--- src/rtl/alu_issue_arbiter.sv ---
// Round-robin arbiter sharing one combinational ALU among NUM_REQ issue requesters.
// Latency: handshake at edge N -> result visible after edge N+1 (S1 issue reg, S2 result reg).
// Backpressure: res_ready low holds S2 (and a full S1) and drops req_ready in the same cycle.
// Optional: define ALU_ARB_PERF_CNT_EN for perf_issued/perf_stall/perf_conflict counters.
module alu_issue_arbiter #(
    parameter int NUM_REQ = 2,
    parameter int ALU_OP  = 4,
    parameter int TAG_W   = 6,
    parameter int ID_W    = 2
) (
    input  logic                       clock,
    input  logic                       reset_n,
    input  logic [NUM_REQ-1:0]         req_valid,
    output logic [NUM_REQ-1:0]         req_ready,
    input  logic [NUM_REQ*ALU_OP-1:0]  req_op,
    input  logic [NUM_REQ*32-1:0]      req_srcA,
    input  logic [NUM_REQ*32-1:0]      req_srcB,
    input  logic [NUM_REQ*TAG_W-1:0]   req_tag,
    output logic [ALU_OP-1:0]          alu_op,
    output logic [31:0]                alu_srcA,
    output logic [31:0]                alu_srcB,
    input  logic [31:0]                alu_result,
    output logic                       res_valid,
    input  logic                       res_ready,
    output logic [31:0]                res_data,
    output logic [ID_W-1:0]            res_id,
    output logic [TAG_W-1:0]           res_tag
`ifdef ALU_ARB_PERF_CNT_EN
    ,
    output logic [31:0]                perf_issued,
    output logic [31:0]                perf_stall,
    output logic [31:0]                perf_conflict
`endif
);

    // S1: issue register feeding the shared ALU
    logic              s1_valid;
    logic [ALU_OP-1:0] s1_op;
    logic [31:0]       s1_srcA;
    logic [31:0]       s1_srcB;
    logic [TAG_W-1:0]  s1_tag;
    logic [ID_W-1:0]   s1_id;

    // S2: result register presented to the consumer
    logic              s2_valid;
    logic [31:0]       s2_data;
    logic [ID_W-1:0]   s2_id;
    logic [TAG_W-1:0]  s2_tag;

    logic [ID_W-1:0]   rr_ptr;

    logic              adv1;
    logic              adv2;
    logic              grant_found;
    logic              grant_fire;
    logic [ID_W-1:0]   grant_id;
    logic [ID_W-1:0]   scan_id;
    logic [ID_W-1:0]   next_ptr;

    logic [ALU_OP-1:0] sel_op;
    logic [31:0]       sel_srcA;
    logic [31:0]       sel_srcB;
    logic [TAG_W-1:0]  sel_tag;

    assign adv2       = !s2_valid || res_ready;
    assign adv1       = !s1_valid || adv2;
    assign grant_fire = grant_found && adv1 && reset_n;

    // Round-robin scan starting at rr_ptr, wrapping at NUM_REQ
    always_comb begin
        grant_found = 1'b0;
        grant_id    = '0;
        scan_id     = rr_ptr;
        for (int k = 0; k < NUM_REQ; k++) begin
            if (!grant_found && req_valid[scan_id]) begin
                grant_found = 1'b1;
                grant_id    = scan_id;
            end
            scan_id = (scan_id == ID_W'(NUM_REQ - 1)) ? '0 : scan_id + 1'b1;
        end
    end

    // Pointer moves to the requester after the winner
    always_comb begin
        next_ptr = (grant_id == ID_W'(NUM_REQ - 1)) ? '0 : grant_id + 1'b1;
    end

    // One-hot ready to the winner only when the pipeline can accept
    always_comb begin
        req_ready = '0;
        if (grant_fire) begin
            req_ready[grant_id] = 1'b1;
        end
    end

    // Select the winning requester's payload
    always_comb begin
        sel_op   = '0;
        sel_srcA = '0;
        sel_srcB = '0;
        sel_tag  = '0;
        for (int i = 0; i < NUM_REQ; i++) begin
            if (grant_id == ID_W'(i)) begin
                sel_op   = req_op[i*ALU_OP +: ALU_OP];
                sel_srcA = req_srcA[i*32 +: 32];
                sel_srcB = req_srcB[i*32 +: 32];
                sel_tag  = req_tag[i*TAG_W +: TAG_W];
            end
        end
    end

    // S1 load on grant, bubble when advancing with no grant
    always_ff @(posedge clock) begin
        if (!reset_n) begin
            s1_valid <= 1'b0;
            s1_op    <= '0;
            s1_srcA  <= '0;
            s1_srcB  <= '0;
            s1_tag   <= '0;
            s1_id    <= '0;
            rr_ptr   <= '0;
        end else if (adv1) begin
            if (grant_found) begin
                s1_valid <= 1'b1;
                s1_op    <= sel_op;
                s1_srcA  <= sel_srcA;
                s1_srcB  <= sel_srcB;
                s1_tag   <= sel_tag;
                s1_id    <= grant_id;
                rr_ptr   <= next_ptr;
            end else begin
                s1_valid <= 1'b0;
            end
        end
    end

    // S2 captures the ALU result whenever the consumer side can move
    always_ff @(posedge clock) begin
        if (!reset_n) begin
            s2_valid <= 1'b0;
            s2_data  <= '0;
            s2_id    <= '0;
            s2_tag   <= '0;
        end else if (adv2) begin
            if (s1_valid) begin
                s2_valid <= 1'b1;
                s2_data  <= alu_result;
                s2_id    <= s1_id;
                s2_tag   <= s1_tag;
            end else begin
                s2_valid <= 1'b0;
            end
        end
    end

    assign alu_op    = s1_op;
    assign alu_srcA  = s1_srcA;
    assign alu_srcB  = s1_srcB;
    assign res_valid = s2_valid;
    assign res_data  = s2_data;
    assign res_id    = s2_id;
    assign res_tag   = s2_tag;

`ifdef ALU_ARB_PERF_CNT_EN
    logic is_conflict;
    assign is_conflict = |(req_valid & (req_valid - 1'b1));

    // Free-running wrap-around event counters
    always_ff @(posedge clock) begin
        if (!reset_n) begin
            perf_issued   <= '0;
            perf_stall    <= '0;
            perf_conflict <= '0;
        end else begin
            if (grant_fire) begin
                perf_issued <= perf_issued + 1'b1;
            end
            if ((|req_valid) && !adv1) begin
                perf_stall <= perf_stall + 1'b1;
            end
            if (is_conflict && adv1) begin
                perf_conflict <= perf_conflict + 1'b1;
            end
        end
    end
`endif

endmodule

--- config.mk ---
export PLATFORM = asap7
export DESIGN_NAME = alu_issue_arbiter
export DESIGN_NICKNAME = d
export VERILOG_FILES = /design/src/rtl/alu_issue_arbiter.sv
export SDC_FILE = /design/constraint.sdc
export NUM_CORES = 1
export LEC_CHECK = 0
export ABC_AREA = 1
export BUFFER_PORTS_ARGS = -buffer_cell BUFx2_ASAP7_75t_R
export CORE_MARGIN = 2
export CORE_UTILIZATION = 51
export CORNER = TC
export DETAILED_ROUTE_END_ITERATION = 10
export GPL_TIMING_DRIVEN = 0
export HOLD_SLACK_MARGIN = 15.0
export PLACE_DENSITY = 0.84
export SETUP_SLACK_MARGIN = 2.0
export SLEW_MARGIN = 20
export SYNTH_ARGS = -nofsm -noshare
export SYNTH_HDL_FRONTEND = slang
export SYNTH_SLANG_ARGS = --single-unit
--- constraint.sdc ---
# times in ps, capacitances in fF
create_clock -name clock -period 230 [get_ports clock]
set_input_delay 34.5 -clock clock [delete_from_list [all_inputs] [get_ports clock]]
set_output_delay 34.5 -clock clock [all_outputs]
set_load 5 [all_outputs]
=== After elaboration in Yosys (flattened, before gate mapping) ===
Cells that the tools add are included.

* Register bits after elaboration: 120
* Bits of input ports: 185
* Logic and storage cells: 54

* Add/sub/neg operators: 2
* $lt $le $gt $ge: 4
* Equality and inequality tests: 2
* Muxes and demuxes: 23
* Reduce and logical (&&, ||, !) cells: 12

{| class="wikitable"
|+ Operators by type and width
! cell !! number
|-
| 32-bit two-way mux || 4
|-
| 6-bit two-way mux || 2
|-
| 2-bit two-way mux || 5
|-
| 1-bit two-way mux || 9
|-
| 4-bit two-way mux || 2
|-
| 2-bit less-than comparator (second input constant) || 3
|-
| 2-bit by 1-bit adder with 2-bit output (second input constant) || 2
|-
| 2-bit by 1-bit equality test with 1-bit output (second input constant) || 2
|-
| 1-bit logical AND || 4
|-
| 2-bit AND reduction || 2
|-
| 1-bit logical NOT || 3
|-
| 2-bit by 1-bit greater-or-equal comparator with 1-bit output (second input constant) || 1
|-
| 2-bit logical NOT || 1
|-
| 1-bit logical OR || 2
|-
| 1-bit demux with 1-bit select || 1
|}

=== Depth between registers and ports, before layout ===
Gate-level depths: netlist (run 1).

* Word-level depth: 11
* Gate-level depth with buffers: 7
* Depth with buffers taken out: 5

=== Least setup slack after synthesis (run 1) ===
Ideal clock, no wire load.

* Path type: reg-to-output
* From: register rr_ptr[0]
* To: output req_ready[0]
* Data arrival time: 199.1 ps
* Data required time: 195.5 ps
* Path slack: -3.6 ps
* Stages on the path, launching flop included: 6
* Path buffers: 2
* Path through: DFFHQNx1 -> NAND2x2 -> AND2x4 -> BUFx12f -> BUFx4f -> OA21x2

* Word-level cells in the longest chain between the ends: 11
* Elaborated cells between the ends (all ways): 21
* Classes of those cells: 1 x add/sub; 2 x order compare; 1 x eq/ne; 12 x mux; 5 x reduce/logical

{| class="wikitable"
|+ Ends and longest elaborated chain
! element !! RTL line !! source
|-
| from (decl) || 50 || <nowiki>logic [ID_W-1:0] rr_ptr;</nowiki>
|-
| from (signal assigned) || 130 || <nowiki>rr_ptr <= next_ptr;</nowiki>
|-
| 2-bit by 1-bit adder with 2-bit output, or another cell as far along || 79 || <nowiki>scan_id = (scan_id == ID_W'(NUM_REQ - 1)) ? '0 : scan_id + 1'b1;</nowiki>
|-
| 2-bit two-way mux / 1-bit two-way mux (equally long branches) || 79, 75 ||
|-
| 1-bit two-way mux (not written as such) || 75 || <nowiki>if (!grant_found && req_valid[scan_id]) begin</nowiki>
|-
| 1-bit two-way mux (not written as such) / 1-bit logical NOT (equally long branches) || 75 ||
|-
| 1-bit logical AND || 75 ||
|-
| 2-bit two-way mux || 75 ||
|-
| 2-bit by 1-bit greater-or-equal comparator with 1-bit output (not written as such) / 2-bit less-than comparator (equally long branches) || 92 || <nowiki>req_ready[grant_id] = 1'b1;</nowiki>
|-
| 1-bit logical AND (not written as such) || 92 ||
|-
| 1-bit two-way mux (not written as such) || 92 ||
|-
| 1-bit demux with 1-bit select || 92 ||
|-
| 2-bit two-way mux * || 91 || <nowiki>if (grant_fire) begin</nowiki>
|-
| to (decl) || 14 || <nowiki>output logic [NUM_REQ-1:0] req_ready,</nowiki>
|}

Every way passes the cells marked *; elsewhere a longest branch is shown, timed or not. The select of a mux whose other input is x is not followed.

=== Worst setup path in the final report (run 1) ===
* From: register rr_ptr[0]
* To: output req_ready[1]

The elaborated chain is that of the path after synthesis.

==> results of run 1 <==
logic make-up (layout without fill, tap and decap cells):
logic type / after synthesis / after routing / share of synthesized area
compound gates: 387 / 387 / 0.474
flops: 120 / 120 / 0.369
buf+inv: 184 / 1050 / 0.138
simple gates: 16 / 16 / 0.0197
per-layer routing:
layer / vias to the layer above / GRT usage / share of wire
M1: 4045 / - / -
M2: 5965 / 0.233 / 0.27
M3: 1154 / 0.236 / 0.52
M4: 267 / 0.0662 / 0.13
M5: 4 / 0.0515 / 0.071
M6: 4 / 0 / 0.00046
M7: - / 0.00148 / 0.0018
flip-flops by register name, summed over array words and instances (netlist names):
name	count
alu_srcA	32
alu_srcB	32
res_data	32
res_tag	6
s1_tag	6
alu_op	4
res_id	2
rr_ptr	2
s1_id	2
res_valid	1
s1_valid	1
synth_stat cells:
cell type / count / area, um^2
AND2x2: 1 / 0.0875
NAND2x1: 4 / 0.350
INVx2: 3 / 0.175
INVx3: 2 / 0.146
BUFx12f: 11 / 2.89
AND3x4: 1 / 0.204
OA21x2: 2 / 0.204
AO21x1: 9 / 0.787
BUFx4f: 11 / 1.28
OAI21x1: 181 / 21.1
DFFHQNx1: 120 / 35.0
NOR2x2: 4 / 0.583
AOI211x1: 3 / 0.525
NAND2x2: 1 / 0.146
INVx1: 118 / 5.16
OR2x2: 2 / 0.175
NOR2x1: 2 / 0.175
BUFx2: 20 / 1.46
BUFx5: 2 / 0.233
AOI21x1: 192 / 22.4
BUFx6f: 4 / 0.583
AND2x4: 1 / 0.146
BUFx3: 13 / 1.14
critical path: cells and delay by family (launching register included):
kind / cells / cell delay, ps
AO/OA/AOI/OAI: 1 / 25
buffers and inverters: 4 / 92
flip-flops: 1 / 70
AND/OR/NAND/NOR: 1 / 23
cell type report:
| type | count | area (um^2) | area share |
|---|---|---|---|
| repair buffers | 834 | 62.2 | 0.370 |
| multi-input cells | 403 | 46.9 | 0.279 |
| flip-flops and latches | 120 | 35.0 | 0.208 |
| plain buffers | 60 | 8.63 | 0.0514 |
| clock buffers | 25 | 6.08 | 0.0362 |
| inverters | 123 | 5.51 | 0.0328 |
| well taps | 98 | 2.86 | 0.0170 |
| clock inverters | 7 | 0.671 | 0.00400 |
| repair inverters | 1 | 0.0729 | 0.000434 |
layout by cell type, fill, tap and decap left out:
cell type and n:
INVx5 2, BUFx10 18, NOR2x2 4, BUFx24 5, NAND2x2 1, INVx2 3, NOR2x1 2, AO21x1 9
BUFx4 2, OAI21x1 181, BUFx12f 17, OR2x2 2, BUFx3 33, AND3x4 1, OA21x2 2, AOI211x1 3
INVx3 5, BUFx6f 17, BUFx4f 15, BUFx2 811, AOI21x1 192, DFFHQNx1 120, INVx6 3, INVx1 118
BUFx5 1, NAND2x1 4, AND2x4 1, AND2x2 1
what timing repair did:
action                                 CTS  global route
cloned                                   1             4
pin swaps                                8             5
setup buffers                           12            16
hold buffers                           231           279
gates resized for setup                 32            27
setup endpoints to repair               61           120
endpoints found under the hold margin  115           114
metrics by stage:
step | hold WS (ps) | utilization | setup slack, ps | TNS (ps) | cells
after floorplan | 36.9 | - | -0.731 | -0.731 | 707
after global placement | 52.4 | 0.666 | -31.9 | -95.1 | 1100
after detailed placement | 52.9 | 0.666 | -33.0 | -160 | 1100
after CTS | -28.0 | 0.808 | -88.7 | -855 | 1375
after global routing | 6.21 | 0.936 | -105 | -2291 | 1671
final | 8.46 | 0.936 | -98.7 | -1910 | 1671
worst max path at each step:
stage	end	cells after the start
3_3_place_gp	req_ready[0]	6
6_report	req_ready[1]	6
5_1_grt	req_ready[1]	6
2_1_floorplan	req_ready[0]	5
4_1_cts	req_ready[1]	6
3_5_place_dp	req_ready[1]	6
where the power goes:
group	total [mW]	leakage, nW	internal [mW]	switching, mW
sequential	0.718	27.2	0.688	0.0296
combinational	0.774	111	0.342	0.432
clock	0.886	10.2	0.581	0.305
==> results.ini, run 1 <==
[drt]
routed_via_density = 6.85
route.m3.wl_um = 2300
first_iter_violations = 166
drt_wl_total_um = 4380
drc_errors = 0
ant_nets = 0
wl_m4_um = 573
m2_length_um = 1190
drt_pass1_iterations = 4
wl_per_cell_um = 2.62
vias = 11400

[timing]
max_slew_margin = 0.755
max_freq_mhz = 3040
slew_violations = 0
timing.final.crit_share = 1.43
worst-slew-pin-transition_ps = 78.4
finalClockSkew_ps = 6.16
hold_viol = 0
period_needed_ps = 329
setup_viol = 95
worst_slack_ps = -98.7
rsz0062_at_grt = yes

[critical_path]
critPathRequiredTime_ps = 196
ff2ff_setup_slack_ps = -35
critPathArrivalTime_ps = 294
r2r-end = alu_srcA[29]
crit_path_max_incr_delay_ps = 70
path_class = reg2out
crit_fanout = 3
start_kind = register
critPathCaptureType = output pin
crit_path_cell_trace = BUFx3 -> AOI211x1 -> BUFx6f -> BUFx12f -> AND3x4 -> BUFx6f
worstSetupStartpoint = rr_ptr[0]
critPathMostFrequentCell = BUFx6f
rr_worst_depth = 7
timing.rr.start = rr_ptr[0]
cp_slowest_cell = DFFHQNx1

[power]
p_leak_nw = 149
power_mw = 2.38
powerDensity_nw_per_um2 = 14200
ir_drop_mv = 6.45

[placed_design]
post-dp-hpwl_um = 2130
placed_area_um2 = 119
routabilityCongestion = 0.590
port_buffers = 295

[cts]
clkSinkCount = 120
numCtsBuffers = 17
cts_tree = built
htreeDepth = 4
clkTransAtPathRegs_ps = 17
root_buffer = BUFx4
clk_latency_ps = 84
cts_max_path_buffers = 2

[finish]
fillers = 453
area_delta_synth_final_pct = 76.8
n_antenna_cell = 0
drive_above_1_share = 0.600
stdcell_area_um2 = 168
nNetsFinal = 1745

[die]
initial_core_util = 0.529
coreArea_um2 = 179
io_pins = 296
die_h_um = 17.6
die_area_um2 = 311
rows = 49
die_w_um = 17.6

[job]
cap_violations = 0

[worst_hold_path]
worst_hold_path.endpoint = alu_srcA[15]
min-delay-start = req_srcA[47]
hp-class = in2reg
hold_depth = 5

[yosys]
ys.warnings.count = 1
avgSynthCellArea_um2 = 0.134
synth.distinct_cells = 23
synth_seq_area_share = 0.369
synth_cells = 707
synthesis.area_um2 = 94.9
synth.ff_latch_count = 120
synth_nets = 892

[grt]
grt_usage = 0.120
grt_max_degree = 20
grt.overflow.total = 0
grt_pass1_vias = 8716
grt_pass1_wl_um = 4680

[status]
violations = setup timing
status = finished, violations left

No activity file was read; power rests on OpenSTA's default activity.
==> run 2, diff against run 1 <==
--- a/config.mk
+++ b/config.mk
@@ -5,15 +5,15 @@
 export SDC_FILE = /design/constraint.sdc
 export NUM_CORES = 1
 export LEC_CHECK = 0
-export ABC_AREA = 1
 export BUFFER_PORTS_ARGS = -buffer_cell BUFx2_ASAP7_75t_R
 export CORE_MARGIN = 2
-export CORE_UTILIZATION = 51
+export CORE_UTILIZATION = 40
 export CORNER = TC
 export DETAILED_ROUTE_END_ITERATION = 10
 export GPL_TIMING_DRIVEN = 0
 export HOLD_SLACK_MARGIN = 15.0
-export PLACE_DENSITY = 0.84
+export PLACE_DENSITY = 0.71
+export REMOVE_ABC_BUFFERS = 1
 export SETUP_SLACK_MARGIN = 2.0
 export SLEW_MARGIN = 20
 export SYNTH_ARGS = -nofsm -noshare
==> results.ini, run 2 <==
[drt]
ant_nets = 0
vias = 9608
drt_wl_total_um = 3430
wl_per_cell_um = 2.43
m2_length_um = 1070
routed_via_density = 6.81
drc_errors = 0
drt_pass1_iterations = 4
wl_m4_um = 654
route.m3.wl_um = 1500
first_iter_violations = 299

[yosys]
synthAdderAreaFrac = 0
ys.flop_type = DFFHQNx1
synth_simple_gate_area_frac = 0.0593
synthXorXnorAreaFrac = 0
synth_seq_area_share = 0.438
synth.ff_latch_count = 120
synth-compound-area-share = 0.369
synth_comb_area_leader = compound AO/OA/AOI/OAI gates
synth_cells = 627
ys.warnings.count = 1
synth_area_leaders = DFFHQNx1 44%, OA21x2 19%, AO32x1 11%
synth.distinct_cells = 22
synth_async_sr_flop_share = 0
synth_common_cells = 150 x OA21x2, 121 x INVx1, 120 x DFFHQNx1
avgSynthCellArea_um2 = 0.128
yosysTopAreaCellShare = 0.438
synth_top_area_cell = DFFHQNx1
synth_most_common_cell = OA21x2
synthesis.area_um2 = 80.0

[die]
die_h_um = 18.1
coreArea_um2 = 193
io_pins = 296
die_area_um2 = 329
rows = 51
die_w_um = 18.1
initial_core_util = 0.414

[timing]
tns_ps = -3996
worst-slew-pin-transition_ps = 125
rsz0062_at_grt = yes
max_slew_margin = 0.611
hold_viol = 0
worst_hold_slack_ps = 18.5
slew_violations = 0
setup_viol = 108
timing.final.crit_share = 1.42
finalClockSkew_ps = 5.53
max_freq_mhz = 3070
period_needed_ps = 326
worst_slack_ps = -96.0

[finish]
final_cell_mix = 645 x BUFx2, 151 x OA21x2, 120 x INVx1
multi_input_area_um2 = 35.7
stdcell_area_um2 = 142
layoutNonFillerInstCount = 1411
drive_above_1_share = 0.732
postLayoutCoreUtil = 0.736
area_delta_synth_final_pct = 78.0
final_common_cell = BUFx2
nNetsFinal = 1483
n_antenna_cell = 0
fillers = 760
seqCellArea_um2 = 35.0

[grt]
grt_pass1_vias = 7675
grt_pass1_wl_um = 4240
grt_max_degree = 54
grt.overflow.total = 0
grt_usage = 0.102

[cts]
root_buffer = BUFx4
clkSinkCount = 120
clkTransAtPathRegs_ps = 15
cts_max_path_buffers = 2
cts_tree = built
htreeDepth = 4
clk_latency_ps = 82
numCtsBuffers = 17

[critical_path]
worstSetupStartpoint = rr_ptr[0]
rr_worst_depth = 5
critPathRequiredTime_ps = 196
critPathCaptureType = output pin
path_depth = 4
r2r-end = alu_srcA[1]
ff2ff_setup_slack_ps = -61
endpoint = req_ready[0]
path_class = reg2out
crit_path_max_incr_delay_ps = 61
path_delay_family = simple AND/OR/NAND/NOR gates
start_kind = register
crit_fanout = 38
critPathArrivalTime_ps = 292
crit_path_cell_trace = NAND2x2 -> OR2x6 -> AND4x1 -> BUFx3
worst-path-buf-inv = 1
timing.rr.start = rr_ptr[0]
cp_slowest_cell = DFFHQNx1

[power]
ir_drop_mv = 6.02
p_leak_nw = 133
power_mw = 2.13
powerDensity_nw_per_um2 = 14900

[job]
cap_violations = 0

[status]
violations = setup timing
status = finished, violations left

[worst_hold_path]
hp-class = in2reg

[placed_design]
pre_cts_ws_ps = -90.1
routabilityCongestion = 0.577
dpl.cell_count = 974
post-dp-hpwl_um = 1810
port_buffers = 295
placed_area_um2 = 102

## run 2: power breakdown
group | total [mW] | internal, mW | switching (mW)
logic | 0.633 | 0.337 | 0.296
registers | 0.713 | 0.687 | 0.0261
clock network | 0.779 | 0.525 | 0.254
## run 2: worst min-delay path: stages
cell and delay, ps:
BUFx2 15, BUFx2 17, AO32x1 24, OA21x2 23
## run 2: cell families (layout without fill, tap and decap cells)
logic type             Yosys count  count (layout)
buffers and inverters          183             861
and+or+nand+nor                 52              55
AOI/OAI and AO/OA              272             273
DFF                            120             120
## run 2: area by class of cell
cell class	count	share of cell area
Tap cell	102	0.0209
Sequential cell	120	0.246
Clock buffer	29	0.0411
Clock inverter	1	0.000717
Inverter	121	0.0374
Multi-Input combinational cell	328	0.251
Timing Repair Buffer	710	0.403
## run 2: worst min path at each step
| stage | startpoint | end | slack, ps | cells after the start |
|---|---|---|---|---|
| after floorplan | reset_n | res_valid | 38 | 1 |
| after CTS | req_srcA[3] | alu_srcA[3] | -5 | 3 |
| final | req_srcB[29] | alu_srcB[29] | 19 | 4 |
| after global placement | rr_ptr[0] | rr_ptr[0] | 69 | 1 |
| after global routing | req_srcA[13] | alu_srcA[13] | 13 | 4 |
| after detailed placement | alu_result[18] | res_data[18] | 71 | 2 |
## run 2: layer usage
metal	up-vias	part of all wire	track usage
M3	1068	0.44	0.174
M6	0	0	0
M1	3525	-	-
M4	163	0.19	0.0805
M5	0	0.060	0.0413
M7	-	0	0
M2	4852	0.31	0.213
## run 2: repair_timing
action | 4_1_cts | 5_1_grt
gates resized for setup | 18 | 55
cloned | 7 | 8
hold buffers | 206 | 156
pin swaps | 4 | 30
setup endpoints to repair | 109 | 111
hold endpoints to repair | 109 | 82
setup buffers | 13 | 17
==> run 3, diff against run 2 <==
--- a/config.mk
+++ b/config.mk
@@ -5,6 +5,7 @@
 export SDC_FILE = /design/constraint.sdc
 export NUM_CORES = 1
 export LEC_CHECK = 0
+export ABC_AREA = 1
 export BUFFER_PORTS_ARGS = -buffer_cell BUFx2_ASAP7_75t_R
 export CORE_MARGIN = 2
 export CORE_UTILIZATION = 40
@@ -12,7 +13,7 @@
 export DETAILED_ROUTE_END_ITERATION = 10
 export GPL_TIMING_DRIVEN = 0
 export HOLD_SLACK_MARGIN = 15.0
-export PLACE_DENSITY = 0.71
+export PLACE_DENSITY = 0.69
 export REMOVE_ABC_BUFFERS = 1
 export SETUP_SLACK_MARGIN = 2.0
 export SLEW_MARGIN = 20
==> results.ini, run 3 (synthesis results as in run 1) <==
[status]
status = finished, violations left
violations = setup timing

[power]
power.internal_mw = 1.62
power_mw = 2.38
p_clk_frac = 0.355
p_switching_uw = 761
seqPwrFrac = 0.300
power_frac_comb = 0.345
powerDensity_nw_per_um2 = 13500
p_leak_nw = 161
swShare = 0.320
ir_drop_mv = 6.75

[job]
cap_violations = 0

[finish]
final_cell_mix = 801 x BUFx2, 192 x AOI21x1, 181 x OAI21x1
nNetsFinal = 1786
final_common_cell = BUFx2
n_antenna_cell = 0
area_delta_synth_final_pct = 85.6
drive_above_1_share = 0.612

[cts]
clk_latency_ps = 84
root_buffer = BUFx4
cts_max_path_buffers = 2
numCtsBuffers = 17
cts_tree = built
htreeDepth = 4
clkTransAtPathRegs_ps = 16
clkSinkCount = 120

[critical_path]
worst-path-buf-inv = 4
crit_fanout = 3
critPathRequiredTime_ps = 196
start_kind = register
path_delay_family = buffers and inverters
crit_path_max_incr_delay_ps = 61
cp_slowest_cell = DFFHQNx1
critPathMostFrequentCell = BUFx6f
crit_path_cell_trace = INVx2 -> AOI211x1 -> BUFx6f -> BUFx6f -> AND3x4 -> BUFx6f
path_class = reg2out
critPathCaptureType = output pin
critPathArrivalTime_ps = 276

[timing]
worst-slew-pin-transition_ps = 251
max_slew_margin = 0.215
period_needed_ps = 311
slew_violations = 0
timing.final.crit_share = 1.35
rsz0062_at_grt = yes
finalClockSkew_ps = 6.09
hold_viol = 0
worst_hold_slack_ps = 4.61
setup_viol = 77
max_freq_mhz = 3220
worst_slack_ps = -80.6

[die]
rows = 56
io_pins = 296
die_w_um = 19.4
die_h_um = 19.4
coreArea_um2 = 232
die_area_um2 = 377
initial_core_util = 0.409

[drt]
wl_per_cell_um = 2.42
routed_via_density = 6.42
vias = 11100
ant_nets = 0
drt_pass1_iterations = 4
drc_errors = 0
drt_wl_total_um = 4180
first_iter_violations = 160

[placed_design]
port_buffers = 295
routabilityCongestion = 0.561
post-dp-hpwl_um = 2110

[grt]
m3_usage = 0.172
grt_use_m2 = 0.201
top_usage_layer = M2
m4_usage = 0.0724
grt_max_degree = 44
grt_usage = 0.0977
grt_pass1_vias = 8472
grt_pass1_wl_um = 4740
grt.overflow.total = 0

[worst_hold_path]
hp-class = in2reg

run 3: changes by cell type in the layout (fill, tap and decap cells not counted), sizes merged, moves of 2 or more:
cell and delta:
AND2 +8, AO21 +5, AND3 -4, BUF +211
INV +11, NOR2 +4, OAI21 +181, AOI211 +2
NAND2 -37, AOI21 +191, OA21 -149, AO32 -74
OA211 -42
run 3: tightest hold or removal path, stage by stage:
cell     delay [ps]
BUFx2            16
BUFx2            18
BUFx2            18
AOI21x1          11
AOI21x1           9
run 3: worst paths after layout:
| path | startpoint | endpoint | slack (ps) | depth (start not counted) |
|---|---|---|---|---|
| max | rr_ptr[1] | req_ready[1] | -81 | 6 |
| min | req_srcA[58] | alu_srcA[26] | 5 | 5 |
| max reg2reg | res_valid | alu_srcA[11] | -51 | 11 |
| min reg2reg | res_tag[1] | res_tag[1] | 52 | 1 |
run 3: per-layer routing:
layer	share of wire	vias to the layer above	wire length [um]
M7	0.00096	-	4
M6	0	2	0
M5	0.061	6	255
M4	0.15	202	621
M3	0.49	947	2050
M2	0.30	5782	1250
M1	-	4134	-
run 3: area by class of cell:
cell class | instances | area [um^2]
sequential | 120 | 35.0
clock inverter | 7 | 0.919
fill | 858 | 55.7
multi-input combinational | 410 | 48.1
inverter | 123 | 5.61
timing repair buffer | 925 | 77.2
clock buffer | 25 | 5.72
timing repair inverter | 4 | 0.467
tap | 112 | 3.27
run 3: per-stage QoR:
stage / std cells / instance area (um^2) / TNS (ps) / utilization / worst slack, ps
after floorplan: 646 / 87.4 / -31053 / - / -455
after global placement: 1053 / 112 / -50805 / 0.484 / -628
after detailed placement: 1091 / 119 / -7064 / 0.512 / -114
after CTS: 1394 / 150 / -2586 / 0.645 / -80.8
after global routing: 1726 / 176 / -2521 / 0.760 / -87.1
final: 1726 / 176 / -2165 / 0.760 / -80.6
run 3: repair_timing:
item,CTS,global route
gates resized for setup,70,51
hold buffers,234,288
hold endpoints to repair,111,106
gates cloned,8,12
setup buffers,32,40
endpoints found under the setup margin,117,130
pin swaps,12,35
run 3: power groups by stage:
stage          Combinational [mW]  Sequential (mW)  Clock [mW]
6_report                    0.821            0.714       0.844
5_1_grt                     0.847            0.715       0.867
4_1_cts                     0.670            0.713       0.847
3_5_place_dp                0.549            0.732           0
3_3_place_gp                0.593            0.731           0
2_1_floorplan               0.371            0.730           0
